**src/rtl/tilegen_layer_mixer_pkg.sv**
```systemverilog
// tilegen_layer_mixer_pkg: shared constants, candidate record and reset-default helper for the layer mixer.
// Contents: register addresses (background, solo), transparent-pen constant,
// reset-default priority function, candidate record carried through the compare tree.
package tilegen_mixer_pkg;

    localparam logic [3:0] ADDR_BG         = 4'hF;
    localparam logic [3:0] ADDR_SOLO       = 4'hE;
    localparam logic [3:0] ID_BG           = 4'hF;
    // All-ones pen is transparent; sliced down to the configured pen width.
    localparam logic [7:0] PEN_TRANSPARENT = 8'hFF;

    // Fields are sized for the widest legal configuration and zero-extended.
    typedef struct packed {
        logic       valid;
        logic [7:0] pri;
        logic [7:0] cl;
        logic [7:0] dt;
        logic [3:0] id;
    } cand_t;

    function automatic logic [7:0] default_pri(input int unsigned idx);
        return 8'(idx);
    endfunction

endpackage

```
**src/rtl/tilegen_layer_mixer_if.sv**
```systemverilog
// tilegen_layer_mixer_if: pixel, CPU register and output bundle of the layer mixer.
// master: pixel/CPU driver (drives PIXEL_EN..nWE, receives CLO..VALID).
// slave : the mixer (receives PIXEL_EN..nWE, drives CLO..VALID).
interface tilegen_layer_mixer_if #(
    parameter int LAYER_COUNT = 4,
    parameter int PR_WIDTH    = 3,
    parameter int CL_WIDTH    = 8,
    parameter int DT_WIDTH    = 3
);
    logic                            PIXEL_EN;
    logic                            nBLANK;
    logic                            nVSYNC;
    logic [LAYER_COUNT*CL_WIDTH-1:0] LAYER_CL;
    logic [LAYER_COUNT*DT_WIDTH-1:0] LAYER_DT;
    logic [3:0]                      CA;
    logic [7:0]                      CD;
    logic                            nCS;
    logic                            nWE;
    logic [CL_WIDTH-1:0]             CLO;
    logic [DT_WIDTH-1:0]             DTO;
    logic [PR_WIDTH-1:0]             PRO;
    logic [3:0]                      LAYER_ID;
    logic                            VALID;

    modport master (
        output PIXEL_EN, nBLANK, nVSYNC, LAYER_CL, LAYER_DT, CA, CD, nCS, nWE,
        input  CLO, DTO, PRO, LAYER_ID, VALID
    );
    modport slave (
        input  PIXEL_EN, nBLANK, nVSYNC, LAYER_CL, LAYER_DT, CA, CD, nCS, nWE,
        output CLO, DTO, PRO, LAYER_ID, VALID
    );
endinterface

```
**src/rtl/tilegen_layer_mixer_cmp.sv**
```systemverilog
// tilegen_mixer_cmp: registered two-input priority compare node with pixel-strobe hold.
// Ports: clk, rst_n (async active-low), i_en (pixel strobe), i_a (lower-index side),
// i_b (higher-index side), o_y (registered winner).
module tilegen_mixer_cmp
    import tilegen_mixer_pkg::*;
(
    input  logic  clk,
    input  logic  rst_n,
    input  logic  i_en,
    input  cand_t i_a,
    input  cand_t i_b,
    output cand_t o_y
);
    cand_t r_y;
    logic  w_pick_b;

    // b must be strictly higher to win, so ties go to the lower-index side a.
    assign w_pick_b = i_b.valid && (!i_a.valid || i_b.pri > i_a.pri);

    always_ff @(posedge clk or negedge rst_n) begin
        if (!rst_n)
            r_y <= '0;
        else if (i_en)
            r_y <= w_pick_b ? i_b : i_a;
    end

    assign o_y = r_y;
endmodule

```
**src/rtl/tilegen_layer_mixer.sv**
```systemverilog
// tilegen_layer_mixer: N-layer tile priority compositor with frame-synchronised CPU registers.
// Ports: CLK_6M clock, rst_n async active-low reset, bus (tilegen_layer_mixer_if.slave):
// pixel inputs PIXEL_EN/nBLANK/LAYER_CL/LAYER_DT, CPU port CA/CD/nCS/nWE, frame sync nVSYNC,
// outputs CLO/DTO/PRO/LAYER_ID/VALID after clog2(LAYER_COUNT)+2 pixel strobes.
// Optional feature macro: TILEGEN_MIXER_SOLO_EN adds the solo register at CA=4'hE.
module tilegen_layer_mixer
    import tilegen_mixer_pkg::*;
#(
    parameter int                     LAYER_COUNT        = 4,
    parameter int                     PR_WIDTH           = 3,
    parameter int                     CL_WIDTH           = 8,
    parameter int                     DT_WIDTH           = 3,
    parameter logic [LAYER_COUNT-1:0] LAYER_DISABLE_MASK = '0
)(
    input logic                   CLK_6M,
    input logic                   rst_n,
    tilegen_layer_mixer_if.slave  bus
);
    localparam int D = $clog2(LAYER_COUNT);
    localparam int P = 1 << D;

    logic                   r_vs;
    logic                   w_wr;
    logic                   w_commit;
    logic [PR_WIDTH-1:0]    r_stg_pri [LAYER_COUNT];
    logic [PR_WIDTH-1:0]    r_act_pri [LAYER_COUNT];
    logic [LAYER_COUNT-1:0] r_stg_dis;
    logic [LAYER_COUNT-1:0] r_act_dis;
    logic [CL_WIDTH-1:0]    r_stg_bg;
    logic [CL_WIDTH-1:0]    r_act_bg;
    logic [LAYER_COUNT-1:0] w_solo_ok;
`ifdef TILEGEN_MIXER_SOLO_EN
    logic                   r_stg_solo_en;
    logic                   r_act_solo_en;
    logic [3:0]             r_stg_solo_id;
    logic [3:0]             r_act_solo_id;
`endif

    assign w_wr     = !bus.nCS && !bus.nWE;
    // Falling nVSYNC: previous sample high, current sample low.
    assign w_commit = r_vs && !bus.nVSYNC;

    // Active copies take the pre-write staging values because both update with <= in one edge.
    always_ff @(posedge CLK_6M or negedge rst_n) begin
        if (!rst_n) begin
            r_vs <= 1'b0;
            for (int i = 0; i < LAYER_COUNT; i++) begin
                r_stg_pri[i] <= PR_WIDTH'(default_pri(i));
                r_act_pri[i] <= PR_WIDTH'(default_pri(i));
            end
            r_stg_dis <= '0;
            r_act_dis <= '0;
            r_stg_bg  <= '0;
            r_act_bg  <= '0;
`ifdef TILEGEN_MIXER_SOLO_EN
            r_stg_solo_en <= 1'b0;
            r_act_solo_en <= 1'b0;
            r_stg_solo_id <= '0;
            r_act_solo_id <= '0;
`endif
        end else begin
            r_vs <= bus.nVSYNC;
            for (int i = 0; i < LAYER_COUNT; i++) begin
                if (w_wr && bus.CA == 4'(i)) begin
                    r_stg_pri[i] <= bus.CD[PR_WIDTH-1:0];
                    r_stg_dis[i] <= bus.CD[7];
                end
            end
            if (w_wr && bus.CA == ADDR_BG)
                r_stg_bg <= bus.CD[CL_WIDTH-1:0];
`ifdef TILEGEN_MIXER_SOLO_EN
            if (w_wr && bus.CA == ADDR_SOLO) begin
                r_stg_solo_en <= bus.CD[7];
                r_stg_solo_id <= bus.CD[3:0];
            end
`endif
            if (w_commit) begin
                r_act_pri <= r_stg_pri;
                r_act_dis <= r_stg_dis;
                r_act_bg  <= r_stg_bg;
`ifdef TILEGEN_MIXER_SOLO_EN
                r_act_solo_en <= r_stg_solo_en;
                r_act_solo_id <= r_stg_solo_id;
`endif
            end
        end
    end

    // Solo index beyond the layer count matches no layer, leaving background only.
    for (genvar i = 0; i < LAYER_COUNT; i++) begin : g_solo
`ifdef TILEGEN_MIXER_SOLO_EN
        assign w_solo_ok[i] = !r_act_solo_en || r_act_solo_id == 4'(i);
`else
        assign w_solo_ok[i] = 1'b1;
`endif
    end

    cand_t w_cand [P];
    cand_t r_leaf [P];
    cand_t w_node [P-1];
    logic [D:0] r_bl;

    // Leaves past LAYER_COUNT pad the tree to a power of two and never win.
    for (genvar i = 0; i < P; i++) begin : g_leaf
        if (i < LAYER_COUNT) begin : g_real
            logic [DT_WIDTH-1:0] w_dt;
            assign w_dt      = bus.LAYER_DT[i*DT_WIDTH +: DT_WIDTH];
            assign w_cand[i] = '{
                valid: w_dt != PEN_TRANSPARENT[DT_WIDTH-1:0] && !r_act_dis[i]
                       && !LAYER_DISABLE_MASK[i] && w_solo_ok[i],
                pri:   8'(r_act_pri[i]),
                cl:    8'(bus.LAYER_CL[i*CL_WIDTH +: CL_WIDTH]),
                dt:    8'(w_dt),
                id:    4'(i)
            };
        end else begin : g_pad
            assign w_cand[i] = '0;
        end
    end

    always_ff @(posedge CLK_6M or negedge rst_n) begin
        if (!rst_n) begin
            for (int i = 0; i < P; i++)
                r_leaf[i] <= '0;
            r_bl <= '0;
        end else if (bus.PIXEL_EN) begin
            r_leaf <= w_cand;
            r_bl   <= {r_bl[D-1:0], bus.nBLANK};
        end
    end

    // Heap-ordered tree: node j has children 2j+1 (lower layers) and 2j+2; leaves sit at P-1..2P-2.
    for (genvar j = 0; j < P - 1; j++) begin : g_node
        cand_t w_a;
        cand_t w_b;
        if (2*j + 1 >= P - 1) begin : g_lf
            assign w_a = r_leaf[2*j + 1 - (P - 1)];
            assign w_b = r_leaf[2*j + 2 - (P - 1)];
        end else begin : g_in
            assign w_a = w_node[2*j + 1];
            assign w_b = w_node[2*j + 2];
        end
        tilegen_mixer_cmp u_cmp (
            .clk   (CLK_6M),
            .rst_n (rst_n),
            .i_en  (bus.PIXEL_EN),
            .i_a   (w_a),
            .i_b   (w_b),
            .o_y   (w_node[j])
        );
    end

    cand_t               w_root;
    logic                w_show;
    logic [CL_WIDTH-1:0] r_clo;
    logic [DT_WIDTH-1:0] r_dto;
    logic [PR_WIDTH-1:0] r_pro;
    logic [3:0]          r_id;
    logic                r_valid;
    logic                w_unused;

    assign w_root = w_node[0];
    assign w_show = w_root.valid && r_bl[D];

    always_ff @(posedge CLK_6M or negedge rst_n) begin
        if (!rst_n) begin
            r_clo   <= '0;
            r_dto   <= '1;
            r_pro   <= '0;
            r_id    <= ID_BG;
            r_valid <= 1'b0;
        end else if (bus.PIXEL_EN) begin
            r_clo   <= w_show ? w_root.cl[CL_WIDTH-1:0] : r_act_bg;
            r_dto   <= w_show ? w_root.dt[DT_WIDTH-1:0] : '1;
            r_pro   <= w_show ? w_root.pri[PR_WIDTH-1:0] : '0;
            r_id    <= w_show ? w_root.id : ID_BG;
            r_valid <= r_bl[D];
        end
    end

    assign bus.CLO      = r_clo;
    assign bus.DTO      = r_dto;
    assign bus.PRO      = r_pro;
    assign bus.LAYER_ID = r_id;
    assign bus.VALID    = r_valid;

    assign w_unused = ^{bus.CD, w_root};
endmodule

```
**src/flat_wrapper.sv**
```systemverilog
// flat-port wrapper written by rule: the top's interface ports become plain ports
module tilegen_layer_mixer_flat import tilegen_mixer_pkg::*;
#(
    parameter int                     LAYER_COUNT        = 4,
    parameter int                     PR_WIDTH           = 3,
    parameter int                     CL_WIDTH           = 8,
    parameter int                     DT_WIDTH           = 3,
    parameter logic [LAYER_COUNT-1:0] LAYER_DISABLE_MASK = '0
)
  (CLK_6M, rst_n, bus_PIXEL_EN, bus_nBLANK, bus_nVSYNC, bus_LAYER_CL, bus_LAYER_DT, bus_CA, bus_CD, bus_nCS, bus_nWE, bus_CLO, bus_DTO, bus_PRO, bus_LAYER_ID, bus_VALID);
  tilegen_layer_mixer_if #(.LAYER_COUNT(LAYER_COUNT), .PR_WIDTH(PR_WIDTH), .CL_WIDTH(CL_WIDTH), .DT_WIDTH(DT_WIDTH)) bus_i ();
  input logic CLK_6M;
  input logic rst_n;
  input wire logic [$bits(bus_i.PIXEL_EN)-1:0] bus_PIXEL_EN;
  input wire logic [$bits(bus_i.nBLANK)-1:0] bus_nBLANK;
  input wire logic [$bits(bus_i.nVSYNC)-1:0] bus_nVSYNC;
  input wire logic [$bits(bus_i.LAYER_CL)-1:0] bus_LAYER_CL;
  input wire logic [$bits(bus_i.LAYER_DT)-1:0] bus_LAYER_DT;
  input wire logic [$bits(bus_i.CA)-1:0] bus_CA;
  input wire logic [$bits(bus_i.CD)-1:0] bus_CD;
  input wire logic [$bits(bus_i.nCS)-1:0] bus_nCS;
  input wire logic [$bits(bus_i.nWE)-1:0] bus_nWE;
  output wire logic [$bits(bus_i.CLO)-1:0] bus_CLO;
  output wire logic [$bits(bus_i.DTO)-1:0] bus_DTO;
  output wire logic [$bits(bus_i.PRO)-1:0] bus_PRO;
  output wire logic [$bits(bus_i.LAYER_ID)-1:0] bus_LAYER_ID;
  output wire logic [$bits(bus_i.VALID)-1:0] bus_VALID;
  assign bus_i.PIXEL_EN = bus_PIXEL_EN;
  assign bus_i.nBLANK = bus_nBLANK;
  assign bus_i.nVSYNC = bus_nVSYNC;
  assign bus_i.LAYER_CL = bus_LAYER_CL;
  assign bus_i.LAYER_DT = bus_LAYER_DT;
  assign bus_i.CA = bus_CA;
  assign bus_i.CD = bus_CD;
  assign bus_i.nCS = bus_nCS;
  assign bus_i.nWE = bus_nWE;
  assign bus_CLO = bus_i.CLO;
  assign bus_DTO = bus_i.DTO;
  assign bus_PRO = bus_i.PRO;
  assign bus_LAYER_ID = bus_i.LAYER_ID;
  assign bus_VALID = bus_i.VALID;
  tilegen_layer_mixer #(.LAYER_COUNT(LAYER_COUNT), .PR_WIDTH(PR_WIDTH), .CL_WIDTH(CL_WIDTH), .DT_WIDTH(DT_WIDTH), .LAYER_DISABLE_MASK(LAYER_DISABLE_MASK)) u_core (.CLK_6M(CLK_6M), .rst_n(rst_n), .bus(bus_i));
endmodule
```
**config.mk**
```make
export PLATFORM = ihp-sg13g2
export DESIGN_NAME = tilegen_layer_mixer_flat
export DESIGN_NICKNAME = d
export VERILOG_FILES = /design/src/rtl/tilegen_layer_mixer_pkg.sv /design/src/rtl/tilegen_layer_mixer_if.sv /design/src/rtl/tilegen_layer_mixer_cmp.sv /design/src/rtl/tilegen_layer_mixer.sv /design/src/flat_wrapper.sv
export SDC_FILE = /design/constraint.sdc
export NUM_CORES = 1
export LEC_CHECK = 0
export BUFFER_PORTS_ARGS = -buffer_cell sg13g2_buf_2
export CAP_MARGIN = 0
export CORE_MARGIN = 20
export CORE_UTILIZATION = 40
export CTS_BUF_LIST = sg13g2_buf_2 sg13g2_buf_4 sg13g2_buf_8
export DETAILED_ROUTE_END_ITERATION = 10
export SLEW_MARGIN = 15
export SYNTH_ARGS = -nofsm -noshare
export SYNTH_HDL_FRONTEND = slang
export SYNTH_HIERARCHICAL = 1
export SYNTH_SLANG_ARGS = --single-unit
export TNS_END_PERCENT = 20
```
**constraint.sdc**
```tcl
create_clock -name CLK_6M -period 1.17 [get_ports CLK_6M]
set_input_delay 0.234 -clock CLK_6M [delete_from_list [all_inputs] [get_ports CLK_6M]]
set_output_delay 0.234 -clock CLK_6M [all_outputs]
set_load 0.01 [all_outputs]
```
==> flow_summary_export.csv, run 1 <==
group,metric,value,unit
outcome,status,"finished, violations left",
outcome,failed_checks,"fanout limit, setup timing",
critical_path,critPathCaptureType,"flip-flop",
timing,grt_setup_unrepaired,"true",
pwr,power.leakage,1560,nW
place,placed_cells,1133,
critical_path,arrival,1330,ps
clock_network,cts_root_buf,"buf_8",
critical_path,required,1330,ps
critical_path,critPathTopFamily,"compound AO/OA/AOI/OAI gates",
timing,finClkSkew,8.79,ps
synth,synth_cells,884,
cells_and_area,stdcell_count,1200,
pwr,power_frac_clock,25.4,%
place,dp_hpwl,23400,microns
floorplan,core,0.0438,sq mm
routing,dr_wl_metal3,13400,microns
timing,period_needed,1170,ps
pwr,seq_power_share,59.4,%
pwr,powerDensity,919,mW/mm^2
global_routing,grt_pass1_wl,47600,microns
routing,vias,6855,
hold_path,min_path_type,"primary input to flip-flop",
floorplan,rows,55,
timing,slew_headroom,91.1,%
clock_network,clk_pin_slew_worst_paths,30,ps
floorplan,die_y,251,microns
global_routing,grt_max_degree,17,
clock_network,clkLatencyLatePin,310,ps
routing,metal2_length,16100,microns
routing,drt-initial-drc-count,324,
routing,post_drt_wl_per_cell,25.0,microns
routing,via_per_inst,5.71,
global_routing,grt_pass1_vias,7353,
timing,worst_slack,-2.45,ps
synth,synth_warnings,7,
routing,routed_wl,30100,microns
cells_and_area,multi_input_area,0.00699,sq mm
floorplan,die_w,251,microns
clock_network,htreeDepth,5,
pwr,power.switching,3.79,mW
floorplan,initial_core_util,40.6,%
timing,period_share,100,%
global_routing,grt.overflow.total,0,
pwr,power.internal,15.7,mW
critical_path,crit_type,"flip-flop to flip-flop",
timing,fmaxAchievable,853,MHz
cells_and_area,seqCellArea,0.00977,sq mm
cells_and_area,areaGrowthSynthToFinish,19.1,%
clock_network,cts_sinks,199,
pwr,netSwitchingFraction,19.4,%
routing,antenna_left,0,
critical_path,critPathBufInv,1,
floorplan,ios,82,
synth,syn_area,0.0178,sq mm
timing,hold_viol,0,
synth,syn_area_per_cell,20.1,sq um
critical_path,path_cells,"nand2b_1, and4_1, a22oi_1, o21ai_1, buf_2, a221oi_1",
timing,maxSlewViolCount,0,
critical_path,worstPathMaxFanout,8,
pwr,irDropWorstVdd,9730,uV
critical_path,crit_path_start_kind,"flip-flop",
cells_and_area,postLayoutCoreUtil,48.4,%
place,preCtsSetupSlack,-76.0,ps
critical_path,slowest_delay,200,ps
pwr,combPwrFrac,15.2,%
clock_network,cts_buffers,49,
routing,dr_wl_metal4,526,microns
floorplan,n_tap_cell,0,
floorplan,die_area,0.0630,sq mm
critical_path,slowest_stage,"dfrbpq_2",
global_routing,grt_usage,6.44,%
clock_network,cts_tree,"built",
cells_and_area,fillers,2457,
routing,routed.top_layer,"Metal4",
timing,drv_fanout,1,
run,cap_violations,0,
clock_network,cts_buffer_depth,3,
place,place.gp.congestion,0.483,
cells_and_area,finalNetCount,1258,
place,port_buffers,81,
timing,finalSetupViolCount,1,
timing,worst_pin_slew,223,ps
global_routing,antenna_found_initial,0,
cells_and_area,drive_gt1_share,19.5,%
routing,dr.pass1.iters,5,
cells_and_area,diodes,0,
routing,drcViolationCount,0,
[final timing paths]
path,slack (ps),end,from,cells past startpoint
max,-2,u_core/g_node[0].u_cmp/o_y[2],u_core/g_node[2].u_cmp/o_y[25],6
min,110,u_core/g_node[1].w_a[15],bus_LAYER_CL[3],2
max reg2reg,-2,u_core/g_node[0].u_cmp/o_y[2],u_core/g_node[2].u_cmp/o_y[25],6
min reg2reg,280,u_core/r_act_pri[0],u_core/r_stg_pri[0],2
max in group asynchronous,520,u_core/g_node[2].w_b[5],rst_n,4
min in group asynchronous,250,u_core/g_node[1].u_cmp/o_y[23],rst_n,2
[cell type report]
cell class | count | share of cell area, %
Clock buffer | 49 | 5.45
Clock inverter | 7 | 0.180
Inverter | 31 | 0.796
Multi-Input combinational cell | 585 | 33.0
Sequential cell | 199 | 46.1
Tie cell | 78 | 2.67
Timing Repair Buffer | 251 | 11.9
[state kept, by name (all words and copies together), names as in the netlist, 3 cells and up]
register                 cells
u_core/bus.CLO               8
u_core/r_act_bg              8
u_core/r_bl                  3
u_core/r_stg_pri            12
u_core/g_node.w_a           31
u_core/r_act_dis             4
u_core/r_stg_bg              8
u_core/r_stg_dis             4
u_core/g_node.w_b           30
u_core/bus.LAYER_ID          4
u_core/g_node.u_cmp/o_y     67
u_core/r_act_pri            12
u_core/bus.PRO               3
u_core/bus.DTO               3
[per-layer routing]
metal   track usage [%]  vias up
Metal4                0        0
Metal1                -     3762
Metal5                0        -
Metal2             15.7     2995
Metal3             10.5       98
[power groups by stage]
stage	clock network [mW]	logic (mW)	registers, mW
CTS	5.02	2.90	11.6
global placement	0	2.78	11.6
floorplan	0	2.08	11.4
global route	5.29	3.28	11.7
finish	4.95	2.96	11.6
detailed placement	0	2.83	11.6
[per-stage QoR]
| stage | cell area (sq um) | TNS [ps] | total power [mW] | hold WS (ps) |
|---|---|---|---|---|
| 2_1_floorplan | 18400 | 0 | 13.5 | 263 |
| 3_3_place_gp | 19800 | 0 | 14.4 | 274 |
| 3_5_place_dp | 19800 | -1460 | 14.5 | 281 |
| 4_1_cts | 21100 | -20.3 | 19.5 | 3.18 |
| 5_1_grt | 21200 | -1900 | 20.3 | 83.2 |
| 6_report | 21200 | -2.45 | 19.5 | 114 |
[worst register-to-register path: cells and delay by family, from the launching register on]
family,cells,stage delay (ps)
AOI/OAI and AO/OA,3,470
buffers and inverters,1,150
DFF,1,200
and+or+nand+nor,2,200
[cell usage in the layout (no fill, tap or decap)]
master	n
dfrbpq_1	187
buf_2	128
nor2b_2	5
dlygate4sd3_1	1
mux2_1	131
nor3_1	3
buf_8	70
nor2_1	72
inv_1	38
a21o_1	3
buf_16	1
a221oi_1	70
dfrbpq_2	12
xnor2_1	18
or2_1	2
nand3_1	8
xor2_1	3
nor4_2	1
buf_4	10
nor3_2	4
buf_1	90
and3_1	2
tielo	78
nand3b_1	5
nand4_1	7
nand2b_1	9
nand2_2	1
nand2_1	5
nor2b_1	138
a22oi_1	3
and4_1	3
o21ai_1	22
or2_2	2
and2_1	68
[what timing repair did]
action	4_1_cts	5_1_grt
resized for setup	11	26
setup buffers	5	6
endpoints found under the setup margin	41	62
hold buffers	0	1
hold endpoints to repair	0	1
pin swaps	2	21
Power figures use the tool's default switching activity.
==> run 2: changes to the inputs <==
--- a/config.mk
+++ b/config.mk
@@ -7,7 +7,6 @@
 export LEC_CHECK = 0
 export BUFFER_PORTS_ARGS = -buffer_cell sg13g2_buf_2
 export CAP_MARGIN = 0
-export CORE_MARGIN = 20
 export CORE_UTILIZATION = 40
 export CTS_BUF_LIST = sg13g2_buf_2 sg13g2_buf_4 sg13g2_buf_8
 export DETAILED_ROUTE_END_ITERATION = 10
==> run 2 against run 1 <==
  * The run still ends with fanout limit, setup timing unresolved
  * Die area fell by 3.9%
  * Sequential cell count did not move
  * Sequential share of layout area fell by 0.16 points
  * Combinational power rose by 3%
  * Final cell count rose by 1.3%
  * Hold slack got worse by 85 ps
  * Non-clock buffer count rose by 15
  * Clock skew rose by 0.95 ps
  * Largest cell class unchanged
==> flow_summary_export.csv, run 2 (synthesis results as in run 1) <==
group,metric,value,unit
routing,dr.pass1.iters,4,
routing,routed_wl,30200,microns
cells_and_area,final_common_cell,"dfrbpq_1",
routing,via_per_inst,5.65,
outcome,failed_checks,"fanout limit, setup timing",
critical_path,crit_path_start_kind,"flip-flop",
critical_path,required,1340,ps
clock_network,htreeDepth,5,
routing,vias,6859,
floorplan,n_tap_cell,0,
global_routing,antenna_found_initial,0,
critical_path,crit_type,"flip-flop to flip-flop",
cells_and_area,finalNetCount,1273,
timing,period_needed,1250,ps
critical_path,worstPathMaxFanout,7,
cells_and_area,stdcell_count,1215,
global_routing,grt_pass1_vias,7309,
place,placed_cells,1153,
timing,period_share,107,%
floorplan,initial_core_util,40.6,%
global_routing,grt.overflow.total,0,
place,dp_hpwl,23500,microns
timing,drv_fanout,1,
clock_network,cts_buffers,49,
routing,drt-initial-drc-count,262,
cells_and_area,mostFrequentLayoutCells,"187 x dfrbpq_1, 140 x nor2b_1, 131 x mux2_1, 125 x buf_2, 109 x buf_1",
clock_network,cts_tree,"built",
global_routing,grt_max_degree,17,
timing,finClkSkew,9.73,ps
routing,antenna_left,0,
timing,worst_pin_slew,277,ps
cells_and_area,largest_reg_flops,67,
pwr,powerDensity,920,mW/mm^2
global_routing,grt_pass1_wl,47900,microns
timing,fin_setup_tns,-682,ps
cells_and_area,diodes,0,
floorplan,ios,82,
critical_path,r2r_slack,-80,ps
floorplan,rows,55,
routing,dr_wl_metal3,13200,microns
run,cap_violations,0,
routing,drcViolationCount,0,
pwr,irDropWorstVdd,11500,uV
floorplan,die_w,246,microns
outcome,status,"finished, violations left",
timing,finalSetupViolCount,18,
timing,worst_slack,-82.6,ps
critical_path,arrival,1420,ps
clock_network,cts_sinks,199,
global_routing,grt_usage,6.72,%
pwr,power,19.6,mW
floorplan,die_area,0.0605,sq mm
cells_and_area,areaGrowthSynthToFinish,19.5,%
routing,post_drt_wl_per_cell,24.8,microns
clock_network,clk_pin_slew_worst_paths,30,ps
routing,metal2_length,16300,microns
timing,hold_viol,0,
place,port_buffers,81,
routing,dr_wl_metal4,631,microns
timing,grt_setup_unrepaired,"true",
pwr,power.leakage,1540,nW
clock_network,cts_root_buf,"buf_8",
clock_network,clkLatencyLatePin,310,ps
floorplan,core,0.0438,sq mm
clock_network,cts_buffer_depth,3,
critical_path,ff2ff_path_depth,7,
floorplan,die_y,246,microns
place,place.gp.congestion,0.506,
hold_path,min_path_type,"primary input to flip-flop",
hold_path,whs_path_depth,1,
timing,maxSlewViolCount,0,
timing,fmaxAchievable,798,MHz
cells_and_area,drive_gt1_share,19.0,%
critical_path,critPathCaptureType,"flip-flop",
timing,slew_headroom,89.0,%
-- run 2: layer usage --
metal / GRT usage [%] / vias up
Metal2: 16.6 / 2979
Metal3: 10.6 / 87
Metal1: - / 3791
Metal5: 0 / -
Metal4: 0.330 / 2
-- run 2: metrics by stage --
| step | setup WS (ps) | hold slack, ps | area (sq um) | utilization [%] |
|---|---|---|---|---|
| global route | -154 | 5.06 | 21300 | 48.6 |
| floorplan | 80.7 | 263 | 18400 | - |
| finish | -82.6 | 29.3 | 21300 | 48.6 |
| CTS | -0.314 | 12.5 | 21200 | 48.3 |
| detailed placement | -55.7 | 279 | 19900 | 45.4 |
| global placement | 1.47 | 279 | 19900 | 45.4 |
-- run 2: worst max-delay path, stage by stage, from the launching register on --
cell	delay [ps]
dfrbpq_2	200
xnor2_1	100
and4_1	190
nand3_1	120
or2_2	210
buf_8	100
buf_1	70
a221oi_1	120
-- run 2: worst paths after layout --
path / from / endpoint
max: u_core/g_node[1].u_cmp/o_y[27] / u_core/g_node[0].u_cmp/o_y[15]
min: bus_nVSYNC / u_core/r_vs
max reg2reg: u_core/g_node[1].u_cmp/o_y[27] / u_core/g_node[0].u_cmp/o_y[15]
min reg2reg: u_core/r_stg_pri[6] / u_core/r_act_pri[6]
max in group asynchronous: rst_n / u_core/r_stg_dis[3]
min in group asynchronous: rst_n / u_core/g_node[1].w_a[21]
-- run 2: cell type report --
| class | instances | area, sq um |
|---|---|---|
| Tie cell | 78 | 566 |
| Fill cell | 2516 | 22500 |
| Multi-Input combinational cell | 585 | 6990 |
| Inverter | 31 | 169 |
| Clock inverter | 7 | 38.1 |
| Timing Repair Buffer | 266 | 2590 |
| Clock buffer | 49 | 1160 |
| Sequential cell | 199 | 9770 |
-- run 2: timing repair --
item	CTS	global route
endpoints found under the hold margin	0	0
gates resized for setup	11	25
cloned	0	0
setup endpoints to repair	32	63
pin swaps	6	17
setup buffers	3	3
hold buffers	0	0
-- run 2: where the power goes --
group	internal (mW)	total, mW	switching [mW]
clock	3.09	4.96	1.88
sequential	11.0	11.6	0.601
combinational	1.72	3.05	1.33
total	15.8	19.6	3.81
==> run 3: changes to the inputs <==
--- a/config.mk
+++ b/config.mk
@@ -8,8 +8,9 @@
 export BUFFER_PORTS_ARGS = -buffer_cell sg13g2_buf_2
 export CAP_MARGIN = 0
 export CORE_UTILIZATION = 40
-export CTS_BUF_LIST = sg13g2_buf_2 sg13g2_buf_4 sg13g2_buf_8
+export CTS_BUF_LIST = sg13g2_buf_4
 export DETAILED_ROUTE_END_ITERATION = 10
+export GPL_ROUTABILITY_DRIVEN = 0
 export SLEW_MARGIN = 15
 export SYNTH_ARGS = -nofsm -noshare
 export SYNTH_HDL_FRONTEND = slang
==> run 3 against run 2 <==
  * Clock skew is 1.8 ps higher
  * Die area is the same
  * Setup slack worse by 24 ps
  * Fmax is 1.9% lower
  * The flow still finishes with violations (fanout limit, setup timing)
  * Cell area increased by 2.1%
  * Power decreased by 8.7%
  * Clock power is 36% lower
  * Register-to-register slack got worse by 20 ps
  * Critical path depth is the same
  * Count of clock-buffer cells in the layout did not move
  * Combinational power increased by 5%
==> flow_summary_export.csv, run 3 (synthesis results as in run 1) <==
group,metric,value,unit
timing,period_share,109,%
outcome,status,"finished, violations left",
place,dp_hpwl,23500,microns
critical_path,crit_path_start_kind,"flip-flop",
pwr,power.switching,3.54,mW
cells_and_area,areaGrowthSynthToFinish,22.0,%
routing,antenna_left,0,
global_routing,grt_usage,6.71,%
timing,maxSlewViolCount,0,
clock_network,cts_buffers,49,
critical_path,critPathCaptureType,"flip-flop",
outcome,failed_checks,"fanout limit, setup timing",
hold_path,min_path_type,"primary input to flip-flop",
timing,slew_headroom,88.9,%
pwr,irDropWorstVdd,9430,uV
routing,drcViolationCount,0,
floorplan,ios,82,
place,port_buffers,81,
pwr,power.internal,14.3,mW
routing,drt-initial-drc-count,284,
critical_path,required,1430,ps
global_routing,grt.overflow.total,0,
routing,routed_wl,30600,microns
global_routing,grt_max_degree,17,
floorplan,core,0.0438,sq mm
floorplan,die_y,246,microns
pwr,netSwitchingFraction,19.8,%
floorplan,initial_core_util,40.6,%
timing,worst_slack,-106,ps
pwr,powerDensity,822,mW/mm^2
timing,finalSetupViolCount,18,
clock_network,cts_root_buf,"buf_4",
clock_network,htreeDepth,5,
pwr,power,17.9,mW
cells_and_area,final_common_cell,"dfrbpq_1",
cells_and_area,fillers,2508,
floorplan,die_w,246,microns
cells_and_area,stdcell_count,1274,
cells_and_area,seqCellArea,0.00978,sq mm
timing,finClkSkew,11.5,ps
routing,dr.pass1.iters,4,
global_routing,grt_pass1_vias,7427,
pwr,power.leakage,1510,nW
place,preCtsSetupSlack,-55.7,ps
clock_network,cts_tree,"built",
critical_path,crit_type,"flip-flop to flip-flop",
critical_path,worstPathMaxFanout,6,
run,cap_violations,0,
cells_and_area,mostFrequentLayoutCells,"184 x dfrbpq_1, 140 x nor2b_1, 131 x mux2_1, 123 x buf_2, 120 x buf_1",
pwr,combPwrFrac,17.9,%
cells_and_area,finalNetCount,1332,
floorplan,rows,55,
pwr,seq_power_share,64.5,%
cells_and_area,diodes,0,
cells_and_area,multi_input_area,0.00698,sq mm
pwr,power_frac_clock,17.6,%
clock_network,cts_buffer_depth,3,
timing,period_needed,1280,ps
clock_network,clk_pin_slew_worst_paths,50,ps
timing,fmaxAchievable,784,MHz
cells_and_area,largest_reg_flops,67,
place,placed_cells,1153,
routing,via_per_inst,5.54,
timing,drv_fanout,1,
critical_path,arrival,1540,ps
clock_network,cts_sinks,199,
timing,hold_viol,0,
global_routing,grt_pass1_wl,47900,microns
floorplan,die_area,0.0605,sq mm
cells_and_area,drive_gt1_share,18.1,%
timing,worst_pin_slew,278,ps
clock_network,clkLatencyLatePin,410,ps
floorplan,n_tap_cell,0,
timing,grt_setup_unrepaired,"true",
global_routing,antenna_found_initial,0,
routing,vias,7061,
routing,post_drt_wl_per_cell,24.0,microns
run 3: cell types whose count changed in the layout (fill, tap and decap cells not counted), sizes merged:
cell         change
buf              +9
dlygate4sd3     +50
run 3: final timing paths:
kind,endpoint,slack [ps],startpoint,cells past startpoint
max,u_core/g_node[0].u_cmp/o_y[0],-110,u_core/g_node[1].u_cmp/o_y[27],7
min,u_core/r_stg_pri[9],50,bus_CD[0],2
max reg2reg,u_core/g_node[0].u_cmp/o_y[0],-110,u_core/g_node[1].u_cmp/o_y[27],7
min reg2reg,u_core/r_act_pri[6],280,u_core/r_stg_pri[6],2
max in group asynchronous,u_core/r_stg_dis[2],620,rst_n,3
min in group asynchronous,u_core/g_node[1].w_a[21],150,rst_n,2
run 3: final cells by class:
| cell class | instances | share of cell area, % |
|---|---|---|
| Clock buffer | 49 | 3.27 |
| Clock inverter | 7 | 0.175 |
| Inverter | 31 | 0.777 |
| Multi-Input combinational cell | 585 | 32.1 |
| Sequential cell | 199 | 45.0 |
| Tie cell | 78 | 2.61 |
| Timing Repair Buffer | 325 | 16.0 |
run 3: repair_timing:
| item | 4_1_cts | 5_1_grt |
|---|---|---|
| pin swaps | 8 | 29 |
| hold buffers | 20 | 30 |
| setup buffers | 2 | 13 |
| endpoints found under the setup margin | 37 | 63 |
| resized for setup | 15 | 21 |
| endpoints found under the hold margin | 20 | 30 |
run 3: metal layers:
metal | global-route usage (%) | wire length, microns
Metal2 | 16.3 | 16300
Metal3 | 10.7 | 13300
Metal4 | 0.488 | 929
Metal5 | 0 | 13
run 3: power groups by stage:
stage,logic [mW],clock network (mW),registers (mW)
after floorplan,2.08,0,11.4
after global placement,2.87,0,11.6
after detailed placement,2.91,0,11.6
after CTS,3.03,3.21,11.5
after global routing,3.54,3.49,11.6
final,3.20,3.15,11.5
run 3: stage by stage:
| step | cell area, sq um | setup TNS [ps] | utilization, % | hold slack (ps) |
|---|---|---|---|---|
| finish | 21700 | -842 | 49.6 | 50.6 |
| global route | 21700 | -2300 | 49.6 | 7.80 |
| CTS | 21100 | -8.36 | 48.1 | 1.33 |
| detailed placement | 19900 | -580 | 45.4 | 279 |
| global placement | 19900 | 0 | 45.4 | 279 |
| floorplan | 18400 | 0 | - | 263 |
run 3: critical path, stage by stage (launching register included):
cell	delay, ps
dfrbpq_2	210
xnor2_1	100
and4_1	190
nand3_1	120
or2_2	220
buf_8	100
buf_1	70
a221oi_1	120
